[src/rtl/quad_enc_pkg.sv]
// Quadrature decode encoding, decode result type and the shared counter arithmetic
// used by every encoder channel.
package quad_enc_pkg;

  localparam logic [1:0] ST_00 = 2'b00;
  localparam logic [1:0] ST_01 = 2'b01;
  localparam logic [1:0] ST_10 = 2'b10;
  localparam logic [1:0] ST_11 = 2'b11;

  typedef enum logic [1:0] {
    DEC_NONE,
    DEC_UP,
    DEC_DOWN,
    DEC_ILLEGAL
  } dec_e;

  // {a,b} successor when rotating up: 00 -> 10 -> 11 -> 01 -> 00
  function automatic logic [1:0] next_up(input logic [1:0] s);
    logic [1:0] r;
    case (s)
      ST_00:   r = ST_10;
      ST_10:   r = ST_11;
      ST_11:   r = ST_01;
      default: r = ST_00;
    endcase
    return r;
  endfunction

  // Legacy 2-edge decode only counts transitions leaving 00 or 11.
  function automatic dec_e quad_decode(input logic [1:0] prev, input logic [1:0] cur,
                                       input logic x4);
    dec_e r;
    logic counts;
    counts = x4 || (prev == ST_00) || (prev == ST_11);
    r = DEC_NONE;
    if (prev == cur)
      r = DEC_NONE;
    else if ((prev ^ cur) == 2'b11)
      r = DEC_ILLEGAL;
    else if (cur == next_up(prev))
      r = counts ? DEC_UP : DEC_NONE;
    else
      r = counts ? DEC_DOWN : DEC_NONE;
    return r;
  endfunction

  function automatic logic [31:0] step_calc(input logic [31:0] v, input logic [31:0] step,
                                            input logic [31:0] maxv, input logic up,
                                            input logic sat);
    logic [31:0] r;
    if (up) begin
      if (sat && (v > maxv - step)) r = maxv;
      else                          r = (v + step) & maxv;
    end else begin
      if (sat && (v < step)) r = '0;
      else                   r = (v - step) & maxv;
    end
    return r;
  endfunction

endpackage

[src/rtl/quad_encoder_array_if.sv]
// Pin and result bundle of the encoder array; the array itself sits on the slave side.
interface quad_encoder_array_if #(
  parameter int CHANNELS = 3,
  parameter int WIDTH    = 8
);
  logic [CHANNELS-1:0]       a;
  logic [CHANNELS-1:0]       b;
  logic [CHANNELS-1:0]       clear;
  logic [CHANNELS-1:0]       err_clear;
  logic [CHANNELS*WIDTH-1:0] value;
  logic [CHANNELS-1:0]       step_pulse;
  logic [CHANNELS-1:0]       dir;
  logic [CHANNELS-1:0]       error;

  modport master (output a, b, clear, err_clear, input value, step_pulse, dir, error);
  modport slave  (input a, b, clear, err_clear, output value, step_pulse, dir, error);
endinterface

[src/rtl/quad_enc_channel.sv]
// One encoder slice: pin synchroniser, per-input debounce, quadrature decode and
// the wrap/saturate step counter with sticky illegal-transition flag.
module quad_enc_channel
  import quad_enc_pkg::*;
#(
  parameter int              WIDTH       = 8,
  parameter logic [WIDTH-1:0] STEP       = WIDTH'(1),
  parameter int              SYNC_STAGES = 2,
  parameter int              DEBOUNCE    = 4,
  parameter int              SATURATE    = 1,
  parameter int              X4          = 1
) (
  input  logic             clk,
  input  logic             rst_n,
  input  logic             warm_i,
  input  logic             a_i,
  input  logic             b_i,
  input  logic             clear_i,
  input  logic             err_clear_i,
  output logic [WIDTH-1:0] value_o,
  output logic             step_o,
  output logic             dir_o,
  output logic             error_o
);
  localparam logic [WIDTH-1:0] MAX_VAL = '1;

  logic [SYNC_STAGES-1:0] sa_q, sb_q;
  logic [1:0]             sync, filt, prev_q;
  logic [WIDTH-1:0]       value_q, value_nxt;
  logic                   step_q, dir_q, err_q;
  dec_e                   dec;

  assign sync = {sa_q[SYNC_STAGES-1], sb_q[SYNC_STAGES-1]};

  generate
    if (DEBOUNCE == 0) begin : g_bypass
      // Combinational bypass keeps latency at SYNC_STAGES+DEBOUNCE+1 for DEBOUNCE=0.
      assign filt = sync;
    end else begin : g_deb
      localparam int CW = (DEBOUNCE > 1) ? $clog2(DEBOUNCE) : 1;
      localparam logic [CW-1:0] CNT_TC = CW'(DEBOUNCE - 1);

      logic [1:0]         filt_q, filt_d;
      logic [1:0][CW-1:0] cnt_q, cnt_d;

      always_comb begin
        filt_d = filt_q;
        cnt_d  = cnt_q;
        for (int i = 0; i < 2; i++) begin
          if (sync[i] == filt_q[i]) begin
            cnt_d[i] = '0;
          end else if (cnt_q[i] == CNT_TC) begin
            filt_d[i] = sync[i];
            cnt_d[i]  = '0;
          end else begin
            cnt_d[i] = cnt_q[i] + CW'(1);
          end
        end
        if (warm_i) begin
          filt_d = sync;
          cnt_d  = '0;
        end
      end

      always_ff @(posedge clk or negedge rst_n) begin
        if (!rst_n) begin
          filt_q <= '0;
          cnt_q  <= '0;
        end else begin
          filt_q <= filt_d;
          cnt_q  <= cnt_d;
        end
      end

      assign filt = filt_q;
    end
  endgenerate

  always_comb begin
    dec = DEC_NONE;
    if (!warm_i) dec = quad_decode(prev_q, filt, X4 != 0);
    value_nxt = WIDTH'(step_calc(32'(value_q), 32'(STEP), 32'(MAX_VAL),
                                 dec == DEC_UP, SATURATE != 0));
  end

  always_ff @(posedge clk or negedge rst_n) begin
    if (!rst_n) begin
      sa_q    <= '0;
      sb_q    <= '0;
      prev_q  <= '0;
      value_q <= '0;
      step_q  <= 1'b0;
      dir_q   <= 1'b0;
      err_q   <= 1'b0;
    end else begin
      sa_q   <= {sa_q[SYNC_STAGES-2:0], a_i};
      sb_q   <= {sb_q[SYNC_STAGES-2:0], b_i};
      // Track the value filt will hold next during warm-up so decode starts from equality.
      prev_q <= warm_i ? sync : filt;
      step_q <= 1'b0;
      if (clear_i) begin
        value_q <= '0;
      end else if (dec == DEC_UP || dec == DEC_DOWN) begin
        value_q <= value_nxt;
        step_q  <= 1'b1;
        dir_q   <= (dec == DEC_UP);
      end
      if (dec == DEC_ILLEGAL) err_q <= 1'b1;
      else if (err_clear_i)   err_q <= 1'b0;
    end
  end

  assign value_o = value_q;
  assign step_o  = step_q;
  assign dir_o   = dir_q;
  assign error_o = err_q;
endmodule

[src/rtl/quad_encoder_array.sv]
// Multi-channel quadrature encoder front end: shared post-reset warm-up timer plus
// CHANNELS independent decode slices packed onto the interface.
module quad_encoder_array
  import quad_enc_pkg::*;
#(
  parameter int               CHANNELS    = 3,
  parameter int               WIDTH       = 8,
  parameter logic [WIDTH-1:0] STEP        = WIDTH'(1),
  parameter int               SYNC_STAGES = 2,
  parameter int               DEBOUNCE    = 4,
  parameter int               SATURATE    = 1,
  parameter int               X4          = 1
) (
  input logic                clk,
  input logic                reset,
  quad_encoder_array_if.slave bus
);
  localparam int WARM = SYNC_STAGES + DEBOUNCE + 1;
  localparam int WW   = $clog2(WARM + 1);

  logic [WW-1:0]             warm_cnt_q;
  logic                      warm;
  logic [CHANNELS*WIDTH-1:0] value_w;
  logic [CHANNELS-1:0]       step_w, dir_w, err_w;

  assign warm = (warm_cnt_q != WW'(WARM));

  always_ff @(posedge clk or negedge reset) begin
    if (!reset)    warm_cnt_q <= '0;
    else if (warm) warm_cnt_q <= warm_cnt_q + WW'(1);
  end

  generate
    for (genvar g = 0; g < CHANNELS; g++) begin : g_ch
      quad_enc_channel #(
        .WIDTH      (WIDTH),
        .STEP       (STEP),
        .SYNC_STAGES(SYNC_STAGES),
        .DEBOUNCE   (DEBOUNCE),
        .SATURATE   (SATURATE),
        .X4         (X4)
      ) u_ch (
        .clk        (clk),
        .rst_n      (reset),
        .warm_i     (warm),
        .a_i        (bus.a[g]),
        .b_i        (bus.b[g]),
        .clear_i    (bus.clear[g]),
        .err_clear_i(bus.err_clear[g]),
        .value_o    (value_w[g*WIDTH +: WIDTH]),
        .step_o     (step_w[g]),
        .dir_o      (dir_w[g]),
        .error_o    (err_w[g])
      );
    end
  endgenerate

  assign bus.value      = value_w;
  assign bus.step_pulse = step_w;
  assign bus.dir        = dir_w;
  assign bus.error      = err_w;
endmodule
[src/flat_wrapper.sv]
// flat-port wrapper written by rule: the top's interface ports become plain ports
module quad_encoder_array_flat import quad_enc_pkg::*;
#(
  parameter int               CHANNELS    = 3,
  parameter int               WIDTH       = 8,
  parameter logic [WIDTH-1:0] STEP        = WIDTH'(1),
  parameter int               SYNC_STAGES = 2,
  parameter int               DEBOUNCE    = 4,
  parameter int               SATURATE    = 1,
  parameter int               X4          = 1
)
  (clk, reset, bus_a, bus_b, bus_clear, bus_err_clear, bus_value, bus_step_pulse, bus_dir, bus_error);
  quad_encoder_array_if #(.CHANNELS(CHANNELS), .WIDTH(WIDTH)) bus_i ();
  input logic clk;
  input logic reset;
  input wire logic [$bits(bus_i.a)-1:0] bus_a;
  input wire logic [$bits(bus_i.b)-1:0] bus_b;
  input wire logic [$bits(bus_i.clear)-1:0] bus_clear;
  input wire logic [$bits(bus_i.err_clear)-1:0] bus_err_clear;
  output wire logic [$bits(bus_i.value)-1:0] bus_value;
  output wire logic [$bits(bus_i.step_pulse)-1:0] bus_step_pulse;
  output wire logic [$bits(bus_i.dir)-1:0] bus_dir;
  output wire logic [$bits(bus_i.error)-1:0] bus_error;
  assign bus_i.a = bus_a;
  assign bus_i.b = bus_b;
  assign bus_i.clear = bus_clear;
  assign bus_i.err_clear = bus_err_clear;
  assign bus_value = bus_i.value;
  assign bus_step_pulse = bus_i.step_pulse;
  assign bus_dir = bus_i.dir;
  assign bus_error = bus_i.error;
  quad_encoder_array #(.CHANNELS(CHANNELS), .WIDTH(WIDTH), .STEP(STEP), .SYNC_STAGES(SYNC_STAGES), .DEBOUNCE(DEBOUNCE), .SATURATE(SATURATE), .X4(X4)) u_core (.clk(clk), .reset(reset), .bus(bus_i));
endmodule
[config.mk]
export PLATFORM = asap7
export DESIGN_NAME = quad_encoder_array_flat
export DESIGN_NICKNAME = d
export VERILOG_FILES = /design/src/rtl/quad_enc_pkg.sv /design/src/rtl/quad_encoder_array_if.sv /design/src/rtl/quad_enc_channel.sv /design/src/rtl/quad_encoder_array.sv /design/src/flat_wrapper.sv
export SDC_FILE = /design/constraint.sdc
export NUM_CORES = 1
export LEC_CHECK = 0
export ABC_AREA = 1
export ABC_CLOCK_PERIOD_IN_PS = 695
export BUFFER_PORTS_ARGS = -buffer_cell BUFx3_ASAP7_75t_R
export CAP_MARGIN = 20
export CORE_ASPECT_RATIO = 0.7
export CORE_MARGIN = 1
export CORE_UTILIZATION = 51
export CORNER = TC
export CTS_CLUSTER_DIAMETER = 5
export DETAILED_ROUTE_END_ITERATION = 10
export GPL_ROUTABILITY_DRIVEN = 0
export PLACE_DENSITY = 0.72
export SETUP_SLACK_MARGIN = 50.0
export SLEW_MARGIN = 0
export SYNTH_ARGS = -nofsm -noshare
export SYNTH_HDL_FRONTEND = slang
export SYNTH_SLANG_ARGS = --single-unit
[constraint.sdc]
# times in ps, capacitances in fF
create_clock -name clk -period 695 [get_ports clk]
set_clock_uncertainty 5 [all_clocks]
set_input_delay 34.75 -clock clk [delete_from_list [all_inputs] [get_ports clk]]
set_output_delay 34.75 -clock clk [all_outputs]
set_load 1 [all_outputs]
## Word level (Yosys, flattened, before mapping)

Cells that the tools add are included.

| storage, ports and cells | value |
|---|---|
| bits in writable memories | 0 |
| latch bits | 0 |
| logic and storage cells | 213 |
| output and inout port bits | 33 |
| bits in read-only memories | 0 |
| memories | 0 |
| register bits | 72 |
| bits of input ports | 14 |

| cells by class | value |
|---|---|
| divide/modulo/power cells | 0 |
| shifts and indexed selects | 0 |
| eq/ne operators | 43 |
| $lt $le $gt $ge | 6 |
| reductions and logical operators | 27 |
| add/sub/neg operators | 13 |
| muxes and demuxes | 84 |
| bitwise logic cells | 6 |
| $mul | 0 |

Operators by type and width:

| operator | number |
|---|---|
| $mux W8 | 15 |
| $mux W2 | 39 |
| $eq A2 B2 Y1 const B | 21 |
| $add A8 B1 Y8 const B | 3 |
| $gt A8 B8 Y1 const B | 3 |
| $lt A8 B1 Y1 const B | 3 |
| $mux W1 | 24 |
| $reduce_bool A2 Y1 | 12 |
| $sub A8 B1 Y8 const B | 3 |
| $pmux W2 S3 | 3 |
| $reduce_and A2 Y1 | 9 |
| $add A2 B1 Y2 const B | 6 |
| $eq A2 B2 Y1 | 6 |
| $mux W4 | 3 |
| $ne A2 B1 Y1 const B | 4 |
| $eq A1 B1 Y1 | 6 |
| $eq A2 B1 Y1 const B | 3 |
| $logic_not A2 Y1 | 3 |
| $xor A2 B2 Y2 | 3 |
| $ne A2 B2 Y1 const B | 2 |
| $add A3 B1 Y3 const B | 1 |
| $logic_or A1 B1 Y1 | 3 |
| $ne A3 B3 Y1 const B | 1 |
| $not A1 Y1 | 3 |

## Logic depth before layout (Yosys ltp)

Gate-level depths: netlist (run 1).

| logic depth | value |
|---|---|
| depth after elaboration | 14 |
| mapped depth | 8 |

## Hierarchy

A second synthesis (run 1) with hierarchy kept.

| second synthesis, totals | value |
|---|---|
| cell total of the unflattened synthesis | 471 |
| area total of the unflattened synthesis | 68.030 um2 |

By module, submodules not included:

| module | cells an instance | times used | seq. area each (um2) | area an instance (um2) |
|---|---|---|---|---|
| quad_enc_channel at u_core.g_ch[1].u_ch ... | 153 | 2 | 8.719 | 21.957 |
| quad_enc_channel at u_core.g_ch[0].u_ch | 153 | 1 | 8.719 | 21.972 |
| quad_encoder_array | 12 | 1 | 1.137 | 2.143 |

## Least setup slack after synthesis (run 1)

No wires, ideal clock.

| path | value |
|---|---|
| kind | reg2reg |
| start | register u_core.g_ch[1].u_ch.value_q[0] |
| end | register u_core.g_ch[1].u_ch.value_q[5] |
| cell stages (with the launch flop) | 8 |
| path slack | 425.5 ps |
| arrival | 240.0 ps |
| buffers on the path | 0 |
| data required time | 665.5 ps |
| setup time | 24.5 ps |
| cell sequence | DFFASRHQNx1 -> NAND2x2 -> NOR2x1 -> NAND2x1 -> NOR2x1 -> NAND2x2 -> AOI21x1 -> OAI21x1 |

| between the ends | value |
|---|---|
| longest elaborated chain between the ends | 5 |
| elaborated cells on any way between the ends | 9 |

RTL lines:

| what | RTL line | source |
|---|---|---|
| start: declaration | quad_enc_channel.sv:29 | `logic [WIDTH-1:0] value_q, value_nxt;` |
| start signal: assignment | quad_enc_channel.sv:104 | `value_q <= value_nxt;` |
| $sub A8 B1 Y8, or another cell as far along | quad_enc_pkg.sv:56 | `else r = (v - step) & maxv;` |
| $mux W8, on equally long branches | quad_enc_pkg.sv:55, quad_enc_pkg.sv:52 |  |
| $mux W8 * | quad_enc_pkg.sv:51 | `if (up) begin` |
| $mux W8 * | quad_enc_channel.sv:103 | `end else if (dec == DEC_UP \|\| dec == DEC_DOWN) begin` |
| $mux W8 * | quad_enc_channel.sv:101 | `if (clear_i) begin` |

Mark *: on every way between the ends. The rest lies on a longest branch, timed or not. The select of a mux whose other input is x is not followed.
A chain may end at the register's enable or synchronous reset.

## Worst setup path in the final report (run 1)

| path | value |
|---|---|
| start | register u_core.warm_cnt_q[0] |
| end | register u_core.g_ch[2].u_ch.value_q[5] |

| between the ends | value |
|---|---|
| longest elaborated chain between the ends | 6 |
| elaborated cells on any way between the ends | 9 |

RTL lines:

| what | RTL line | source |
|---|---|---|
| start: declaration | quad_encoder_array.sv:21 | `logic [WW-1:0] warm_cnt_q;` |
| start signal: assignment | quad_encoder_array.sv:30 | `else if (warm) warm_cnt_q <= warm_cnt_q + WW'(1);` |
| $ne A3 B3 Y1 * | quad_encoder_array.sv:26 | `assign warm = (warm_cnt_q != WW'(WARM));` |
| $mux W2 * | quad_enc_channel.sv:81 | `if (!warm_i) dec = quad_decode(prev_q, filt, X4 != 0);` |
| $eq A2 B1 Y1 | quad_enc_channel.sv:83, quad_enc_channel.sv:103 |  |
| $mux W8 | quad_enc_pkg.sv:51 |  |
| $mux W8 | quad_enc_channel.sv:103 |  |
| $mux W8 | quad_enc_channel.sv:101 |  |
| end signal: assignment | quad_enc_channel.sv:104 |  |
| end: declaration | quad_enc_channel.sv:29 |  |

Marks and branches as above.

==> metrics.cfg, run 1 <==
[critical_path]
endpoint_of_the_worst_slack_reg_to_reg_timing_path = u_core.g_ch[2].u_ch.value_o[5]
startpoint_type = flip-flop
required_ps = 736
arrival_ps = 380
cp_num_buf_inv = 1
reg2regPathDepth = 6
critPathMaxStageDelay_ps = 86
crit-reg2reg-launch = u_core.warm_cnt_q[0]
worst-r2r-setup-slack_ps = 356
setup.worst_path.class = flip-flop to flip-flop
critical_path.most_common_cell = OAI21x1_ASAP7_75t_R
worst_setup_end_kind = flip-flop
critical-path-top-delay-family = simple AND/OR/NAND/NOR gates
crit_chain = NOR3x2, NAND3x1, INVx3, NAND2x2, OAI21x1, OAI21x1
timing.critical_path.slowest_stage_cell = DFFASRHQNx1_ASAP7_75t_R
maximum_net_fanout_on_the_critical_path = 21

[sta]
final.setup.worst_slack_ps = 356
slew_headroom = 0.309
timing.fmax_ghz = 2.95
setup_tns_ps = 0
hold_viol_final = 1
grt_setup_unrepaired = no
layout_min_cycle_time_ps = 339
share_of_the_clock_period_used_by_the_worst_path = 0.488
timing.final.max_slew_violations = 0
worstMarginPinSlew_ps = 221
finalSetupViolCount = 0
worst_hold_slack_ps = -1.14

[clock_network]
clock-sinks = 72
cts_htree_levels = 3
clk-insertion-delay-late_ps = 64
tritoncts.num_buffers = 9
worst_setup_hold_path_clk_slew_ps = 25
tritoncts = built
postCtsSetupRepairBufs = 0
clockRootBuffer = BUFx4_ASAP7_75t_R
cts_hold_buffers = 26
clock_path_buffers = 2
cells_resized_by_post_cts_repair = 0

[final_layout]
area_growth_pct = 16.1
finalCoreUtilization = 0.602
final-instance-count-excl-fill = 674
n_fill_cell = 704
antennaDiodeCount = 0
final_layout_size_suffix_gt1_frac = 0.295
layout.nets = 613

[drt]
dr_vias_cell = 6.27
routed-via-count = 4224
firstDrtPassIters = 3
post_drt_wl_per_cell_microns = 1.55
antenna_violating_nets_post_route = 0
routed_wirelength_microns = 1050
drtIter0Drc = 119
detail_route.drc_violations = 0

[grt]
grt_pass1_vias = 4108
grt_start_max_net_pins = 73
gr-total-overflow = 0
grt_usage = 0.0746
wire_length_of_the_first_global_routing_pass_microns = 1790

[floorplan]
die_w_microns = 15.7
initial_utilization = 0.518
chipHeight_microns = 11.6
placement_rows = 35
die-area_sq_um = 181
design.core.area_sq_um = 129
top_level_ports = 47

[synth]
postSynthAreaPerCell_sq_um = 0.143
mapped_cell_area_sq_um = 66.7
async_flop_share = 1.00
post_synth_main_area_contributors = DFFASRHQNx1_ASAP7_75t_R 41%, OAI21x1_ASAP7_75t_R 8.6%, XOR2x2_ASAP7_75t_R 8.2%
synth_compound_gate_area_share = 0.183
number_of_storage_elements_in_the_synthesis_netlist = 72
synth_comb_area_leader = simple AND/OR/NAND/NOR gates
synthDominantCellAreaShare = 0.409
post_synth_most_frequent_cells = 72 x DFFASRHQNx1_ASAP7_75t_R, 62 x NAND2x1_ASAP7_75t_R, 56 x INVx1_ASAP7_75t_R
xor_xnor_fraction_of_synth_area = 0.0941
synth_sequential_area_ratio = 0.409
synthesis.yosys.warnings = 1
adder_and_majority_gate_portion_of_the_synthesized_area = 0
synth_flop_cell = DFFASRHQNx1_ASAP7_75t_R
synth_cell_type_count = 31
synth_simple_gate_area_share = 0.235
postSynthCellCount = 465
netlist.top_cell.by_area = DFFASRHQNx1_ASAP7_75t_R
yosysMostFrequentCell = DFFASRHQNx1_ASAP7_75t_R

[power_and_ir_drop]
vdd_drop_max_uv = 2650
power_density_nw_per_um2 = 9680
leakage_uw = 0.0521

[placement]
post-place-cells = 631
hpwl_microns = 784
port_buffers = 46
pre_cts_ws_ps = 354

[outcome]
failed_checks = hold timing
run_status = finished with violations

[job]
max-cap-violations = 0

[worst_hold_path]
hp-class = input pin to asynchronous set/reset pin

[worst max-delay path by stage]
stage	from	to	slack [ps]	cells after the start
4_1_cts	u_core.warm_cnt_q[0]	u_core.g_ch[2].u_ch.value_o[1]	355	6
2_1_floorplan	u_core.g_ch[1].u_ch.value_o[0]	u_core.g_ch[1].u_ch.value_o[5]	426	7
5_1_grt	u_core.warm_cnt_q[0]	u_core.g_ch[2].u_ch.value_o[2]	341	6
6_report	u_core.warm_cnt_q[0]	u_core.g_ch[2].u_ch.value_o[5]	356	6
3_5_place_dp	u_core.warm_cnt_q[0]	u_core.g_ch[2].u_ch.value_o[1]	354	6
3_3_place_gp	u_core.warm_cnt_q[0]	u_core.g_ch[2].u_ch.value_o[4]	365	6
[layout by cell type (no fill, tap or decap), drive strengths merged]
| cell type | n |
|---|---|
| XOR2 | 34 |
| TIEHI | 72 |
| AOI21 | 18 |
| OA21 | 20 |
| DFFASRHQN | 72 |
| AND2 | 8 |
| NAND3 | 11 |
| XNOR2 | 5 |
| AND3 | 15 |
| OR2 | 2 |
| AO21 | 19 |
| INV | 71 |
| NAND2 | 67 |
| BUF | 84 |
| AO32 | 2 |
| AOI211 | 1 |
| OAI22 | 2 |
| OAI21 | 49 |
| NOR2 | 45 |
| NOR3 | 7 |
[flip-flops by register name, summed over array words and instances, names as in the netlist, 6 cells and up]
name and cells:
u_core.g_ch.u_ch.value_o 24, u_core.g_ch.u_ch.g_deb.cnt_q 12, u_core.g_ch.u_ch.filt 6, u_core.g_ch.u_ch.prev_q 6, u_core.g_ch.u_ch.sa_q 6, u_core.g_ch.u_ch.sb_q 6
[power breakdown]
group / internal (uW) / leakage (uW) / total, uW / switching [uW]
clock network: 33.8 / 0.00200 / 80.9 / 47.1
logic: 203 / 0.0380 / 468 / 265
registers: 159 / 0.0121 / 200 / 41.5
[final cells by class]
class | count | area [sq um] | area share
Clock buffer | 11 | 1.17 | 0.0151
Clock inverter | 5 | 0.496 | 0.00641
Inverter | 66 | 3.09 | 0.0399
Multi-Input combinational cell | 305 | 34.1 | 0.441
Sequential cell | 72 | 27.3 | 0.353
Tap cell | 70 | 2.04 | 0.0264
Tie cell | 72 | 3.15 | 0.0407
Timing Repair Buffer | 73 | 5.99 | 0.0774
[through the flow]
stage | total power, uW | cell area, sq um
6_report | 749 | 77.4
5_1_grt | 783 | 77.4
4_1_cts | 754 | 77.3
3_5_place_dp | 671 | 73.7
3_3_place_gp | 665 | 73.7
2_1_floorplan | 627 | 69.8
[per-layer routing]
metal	track usage	up-vias	wire length, microns
M1	-	1653	-
M2	0.171	2380	442
M3	0.149	152	500
M4	0.0256	39	72
M5	0.0203	0	30
M6	0	0	0
M7	0	-	0
[logic make-up (layout without fill, tap and decap cells)]
group                     Yosys count  count (layout)
other                               1              72
AOI/OAI and AO/OA                 111             111
and+or+nand+nor                   155             155
xor gates and xnor gates           39              39
DFF                                72              72
buffers and inverters              87             155
Power figures use the tool's default switching activity.
==> run 2: changes to the inputs <==
ABC_CLOCK_PERIOD_IN_PS = 330   (was 695)
clock period = 330 ps   (was 695 ps; I/O delays follow)
==> metrics.cfg, run 2 (synthesized netlist as in run 1, its figures left out) <==
[outcome]
run_status = complete, no violations

[grt]
grt_usage = 0.0795  ; +0.00491
grt_pass1_vias = 4279  ; +4.2%
grt_start_max_net_pins = 47  ; -36%
gr-total-overflow = 0  ; unchanged
wire_length_of_the_first_global_routing_pass_microns = 1900  ; +6.0%

[placement]
port_buffers = 46  ; unchanged
pre_cts_ws_ps = 36.6  ; -317 ps
hpwl_microns = 808  ; +3.0%

[drt]
post_drt_wl_per_cell_microns = 1.57  ; +1.2%
wl_m2_microns = 463  ; +4.8%
antenna_violating_nets_post_route = 0  ; unchanged
routed_wirelength_microns = 1130  ; +7.6%
firstDrtPassIters = 4  ; +1
wl_m4_microns = 81  ; +13%
dr_wl_m3_microns = 549  ; +9.8%
dr_vias_cell = 6.21  ; -0.97%
drtIter0Drc = 65  ; -45%
detail_route.drc_violations = 0  ; unchanged
routed-via-count = 4450  ; +5.4%

[job]
max-cap-violations = 0  ; unchanged

[clock_network]
clockRootBuffer = BUFx4_ASAP7_75t_R
tritoncts.num_buffers = 9  ; unchanged
worst_setup_hold_path_clk_slew_ps = 26  ; about the same
clock_path_buffers = 2  ; unchanged
clock-sinks = 72  ; unchanged
tritoncts = built
clk-insertion-delay-late_ps = 64  ; about the same
cts_htree_levels = 3  ; unchanged

[power_and_ir_drop]
leakage_uw = 0.0581  ; +11%
p_comb_frac = 0.641  ; +0.016
switching_power_uw = 771  ; +120%
vdd_drop_max_uv = 5200  ; +96%
internal-power_uw = 886  ; +120%
power_density_nw_per_um2 = 20300  ; +110%
share_seq_of_total_power = 0.252  ; -0.015
clockPowerShare = 0.107  ; about the same
finalPower_uw = 1660  ; +120%
netSwitchingFraction = 0.465  ; -0.00714

[final_layout]
largest_register_ffs = 24  ; unchanged
final_layout_size_suffix_gt1_frac = 0.348  ; +0.0531
layout.nets = 656  ; +7.0%
area_growth_pct = 22.4
layout.cells.most_common_list = 72 x DFFASRHQNx1_ASAP7_75t_R, 72 x TIEHIx1_ASAP7_75t_R, 69 x BUFx3_ASAP7_75t_R
antennaDiodeCount = 0  ; unchanged

[floorplan]
initial_utilization = 0.518  ; unchanged
placement_rows = 35  ; unchanged
die_w_microns = 15.7  ; unchanged
chipHeight_microns = 11.6  ; unchanged
die-area_sq_um = 181  ; unchanged
top_level_ports = 47  ; unchanged
design.core.area_sq_um = 129  ; unchanged

[sta]
slew_headroom = 0.340  ; +0.0309
hold_viol_final = 0  ; -1
timing.fmax_ghz = 3.72  ; +26%
finalSetupViolCount = 0  ; unchanged
layout_min_cycle_time_ps = 269  ; -70.1 ps
worst_hold_slack_ps = 2.35  ; +3.49 ps
share_of_the_clock_period_used_by_the_worst_path = 0.815  ; +0.327
final.setup.worst_slack_ps = 61.0  ; -295 ps
grt_setup_unrepaired = no
setup_tns_ps = 0  ; unchanged
timing.final.max_slew_violations = 0  ; unchanged
worstMarginPinSlew_ps = 211  ; -9.89 ps

[critical_path]
worst-r2r-setup-slack_ps = 61  ; -295 ps
arrival_ps = 314  ; -66 ps
setup.worst_path.class = flip-flop to flip-flop
maximum_net_fanout_on_the_critical_path = 5  ; -76%
crit-reg2reg-launch = u_core.g_ch[0].u_ch.value_o[3]
required_ps = 375  ; -361 ps
reg2regPathDepth = 7  ; +1
startpoint = u_core.g_ch[0].u_ch.value_o[3]
worst_setup_end_kind = flip-flop
critical_path.endpoint = u_core.g_ch[0].u_ch.value_o[3]
endpoint_of_the_worst_slack_reg_to_reg_timing_path = u_core.g_ch[0].u_ch.value_o[3]
startpoint_type = flip-flop

[worst_hold_path]
hp-class = input pin to flip-flop

-- run 2: cell types whose count changed in the layout (fill, tap and decap cells not counted), moves of 2 or more --
| cell | delta |
|---|---|
| NAND2x2_ASAP7_75t_R | +2 |
| BUFx2_ASAP7_75t_R | +15 |
| BUFx3_ASAP7_75t_R | +23 |
| NAND2x1_ASAP7_75t_R | -2 |
| BUFx6f_ASAP7_75t_R | +4 |
-- run 2: critical path, stage by stage (launching register included) --
cell and delay (ps):
DFFASRHQNx1_ASAP7_75t_R 85, NAND2x1_ASAP7_75t_R 38, NOR2x1_ASAP7_75t_R 27, NAND3x1_ASAP7_75t_R 33
INVx1_ASAP7_75t_R 21, OAI21x1_ASAP7_75t_R 16, NAND2x1_ASAP7_75t_R 12, OAI21x1_ASAP7_75t_R 14
-- run 2: what timing repair did --
| action | CTS | global route |
|---|---|---|
| endpoints found under the hold margin | 67 | 0 |
| hold buffers | 43 | 0 |
| pin swaps | 1 | 3 |
| resized for setup | 0 | 4 |
| setup buffers | 9 | 10 |
| cloned | 0 | 0 |
| setup endpoints to repair | 22 | 15 |
-- run 2: power by group through the flow --
stage,clock network [uW],logic (uW),registers (uW)
2_1_floorplan,0,911,409
3_3_place_gp,0,986,425
3_5_place_dp,0,997,428
4_1_cts,180,1030,417
5_1_grt,188,1120,423
6_report,178,1060,417
-- run 2: worst min-delay path by stage --
stage                       startpoint                              to  slack, ps  cells after the start
after floorplan                  reset       u_core.g_ch[0].u_ch.dir_o        -10                      0
after global placement        bus_b[2]     u_core.g_ch[2].u_ch.sb_q[0]         16                      1
after detailed placement      bus_a[0]     u_core.g_ch[0].u_ch.sa_q[0]         16                      1
after CTS                 bus_clear[1]  u_core.g_ch[1].u_ch.value_o[7]        0.8                      6
after global routing      bus_clear[1]      u_core.g_ch[1].u_ch.step_o          2                      4
final                     bus_clear[1]  u_core.g_ch[1].u_ch.value_o[7]          2                      6
-- run 2: final cells by class --
cell class | instances | area [sq um]
multi-input combinational | 305 | 34.3
tie | 72 | 3.15
fill | 674 | 47.0
sequential | 72 | 27.3
tap | 70 | 2.04
clock inverter | 6 | 0.831
inverter | 66 | 3.11
clock buffer | 10 | 1.09
timing repair buffer | 116 | 9.75
-- run 2: per-stage QoR --
step            util  cells  area (sq um)
6_report       0.634    717          81.6
5_1_grt        0.634    717          81.6
4_1_cts        0.626    707          80.5
3_5_place_dp   0.579    639          74.5
3_3_place_gp   0.579    639          74.5
2_1_floorplan      -    536          69.8
-- run 2: layer usage --
layer,vias up,share of wire,GRT usage
M1,1740,-,-
M2,2493,0.41,0.188
M3,181,0.49,0.158
M4,36,0.072,0.0261
M5,0,0.027,0.0180
M6,0,0,0
M7,-,0,0
==> run 3: changes to the inputs <==
ABC_CLOCK_PERIOD_IN_PS = 280   (was 330)
clock period = 280 ps   (was 330 ps; I/O delays follow)
==> metrics.cfg, run 3 (synthesized netlist as in run 1, its figures left out) <==
[outcome]
run_status = complete, no violations

[clock_network]
worst_setup_hold_path_clk_slew_ps = 29  ; +2 ps
tritoncts = built
clock_path_buffers = 2  ; unchanged
clock-sinks = 72  ; unchanged
clockRootBuffer = BUFx4_ASAP7_75t_R
clk-insertion-delay-late_ps = 66  ; about the same
cts_htree_levels = 3  ; unchanged
tritoncts.num_buffers = 9  ; unchanged

[floorplan]
initial_utilization = 0.518  ; unchanged
die_w_microns = 15.7  ; unchanged
die-area_sq_um = 181  ; unchanged
chipHeight_microns = 11.6  ; unchanged
placement_rows = 35  ; unchanged
design.core.area_sq_um = 129  ; unchanged
top_level_ports = 47  ; unchanged

[sta]
share_of_the_clock_period_used_by_the_worst_path = 0.887  ; +0.0716
grt_setup_unrepaired = yes
worstMarginPinSlew_ps = 181  ; -30.5 ps
layout_min_cycle_time_ps = 248  ; -20.7 ps
hold_viol_final = 0  ; unchanged
slew_headroom = 0.435  ; +0.0952
setup_tns_ps = 0  ; unchanged
finalSetupViolCount = 0  ; unchanged
timing.fmax_ghz = 4.03  ; +8.3%
timing.final.max_slew_violations = 0  ; unchanged

[critical_path]
setup.worst_path.class = flip-flop to flip-flop
required_ps = 322  ; -53 ps
arrival_ps = 291  ; -23 ps
startpoint_type = flip-flop
maximum_net_fanout_on_the_critical_path = 4  ; -1
worst_setup_end_kind = flip-flop

[final_layout]
layout.cells.most_common_list = 119 x BUFx3_ASAP7_75t_R, 72 x DFFASRHQNx1_ASAP7_75t_R, 72 x TIEHIx1_ASAP7_75t_R
final-instance-count-excl-fill = 780  ; +8.8%
antennaDiodeCount = 0  ; unchanged
largest_register_ffs = 24  ; unchanged
multi_input_gate_area_sq_um = 35.7  ; +4.1%
final_common_cell = BUFx3_ASAP7_75t_R
n_fill_cell = 648  ; -3.9%
final_layout_size_suffix_gt1_frac = 0.434  ; +0.0860
ff_latch_area_sq_um = 27.3  ; unchanged
area_growth_pct = 33.5
layout.nets = 719  ; +9.6%

[drt]
antenna_violating_nets_post_route = 0  ; unchanged
drtIter0Drc = 87  ; +34%
dr_vias_cell = 6.05  ; -2.5%
post_drt_wl_per_cell_microns = 1.59  ; +1.6%
routed_wirelength_microns = 1240  ; +10%
detail_route.drc_violations = 0  ; unchanged
firstDrtPassIters = 3  ; -1
routed-via-count = 4722  ; +6.1%

[grt]
grt_start_max_net_pins = 39  ; -17%
grt_usage = 0.0862  ; +0.00662
grt_pass1_vias = 4525  ; +5.7%
wire_length_of_the_first_global_routing_pass_microns = 2060  ; +8.4%
gr-total-overflow = 0  ; unchanged

[placement]
post-place-cells = 663  ; +3.8%
hpwl_microns = 870  ; +7.7%
port_buffers = 46  ; unchanged

[power_and_ir_drop]
leakage_uw = 0.0705  ; +21%
share_seq_of_total_power = 0.215  ; -0.037
clockPowerShare = 0.095  ; -0.012
switching_power_uw = 1000  ; +30%
finalPower_uw = 2200  ; +33%
p_comb_frac = 0.690  ; +0.049
internal-power_uw = 1200  ; +35%
netSwitchingFraction = 0.456  ; -0.00905
power_density_nw_per_um2 = 24700  ; +22%
vdd_drop_max_uv = 7880  ; +51%

[worst_hold_path]
hp-class = input pin to asynchronous set/reset pin

[job]
max-cap-violations = 0  ; unchanged

run 3: power groups by stage:
stage | combinational, uW | clock (uW) | sequential, uW
final | 1520 | 210 | 473
after global routing | 1590 | 221 | 480
after CTS | 1460 | 213 | 473
after detailed placement | 1260 | 0 | 490
after global placement | 1250 | 0 | 487
after floorplan | 1100 | 0 | 483
run 3: worst max-delay path, cell delays in order (launching register included):
cell	delay, ps
DFFASRHQNx1_ASAP7_75t_R	81
NAND2x1_ASAP7_75t_R	32
NOR2x1_ASAP7_75t_R	25
NAND3x1_ASAP7_75t_R	27
INVx1_ASAP7_75t_R	19
OA21x2_ASAP7_75t_R	27
OAI21x1_ASAP7_75t_R	12
run 3: area by class of cell:
type	instances	share of cell area
Timing Repair Buffer	178	0.177
Tie cell	72	0.0354
Multi-Input combinational cell	306	0.402
Clock buffer	9	0.0103
Inverter	66	0.0367
Clock inverter	7	0.00885
Sequential cell	72	0.307
Tap cell	70	0.0229
run 3: what timing repair did:
| item | CTS | global route |
|---|---|---|
| endpoints found under the hold margin | 77 | 0 |
| hold buffers | 46 | 0 |
| setup endpoints to repair | 45 | 53 |
| pin swaps | 30 | 28 |
| gates cloned | 1 | 1 |
| resized for setup | 25 | 19 |
| setup buffers | 40 | 13 |
run 3: final timing paths:
kind / startpoint / endpoint / slack, ps / depth (start not counted)
max: u_core.g_ch[0].u_ch.value_o[3] / u_core.g_ch[0].u_ch.value_o[1] / 32 / 6
min: reset / u_core.g_ch[2].u_ch.value_o[6] / 1 / 5
max reg2reg: u_core.g_ch[0].u_ch.value_o[3] / u_core.g_ch[0].u_ch.value_o[1] / 32 / 6
min reg2reg: u_core.g_ch[1].u_ch.sa_q[0] / u_core.g_ch[1].u_ch.sa_q[1] / 40 / 1
max in group asynchronous: reset / u_core.g_ch[0].u_ch.sa_q[1] / 191 / 5
min in group clk: bus_b[2] / u_core.g_ch[2].u_ch.sb_q[0] / 6 / 5
run 3: layer usage:
layer	track usage	vias to the layer above	wire, microns
M7	0	-	0
M6	0	0	0
M5	0.0208	0	32
M4	0.0245	41	93
M3	0.180	203	646
M2	0.194	2613	472
M1	-	1865	-
run 3: metrics by stage:
stage               worst slack [ps]  cell area, sq um  hold slack (ps)   util
finish                          31.7              89.0             1.38  0.692
global route                    23.9              89.0             2.01  0.692
CTS                             33.6              87.0             3.01  0.676
detailed placement              10.7              77.1             13.1  0.600
global placement                9.17              77.1             13.0  0.600
floorplan                       18.1              70.4            -12.2      -
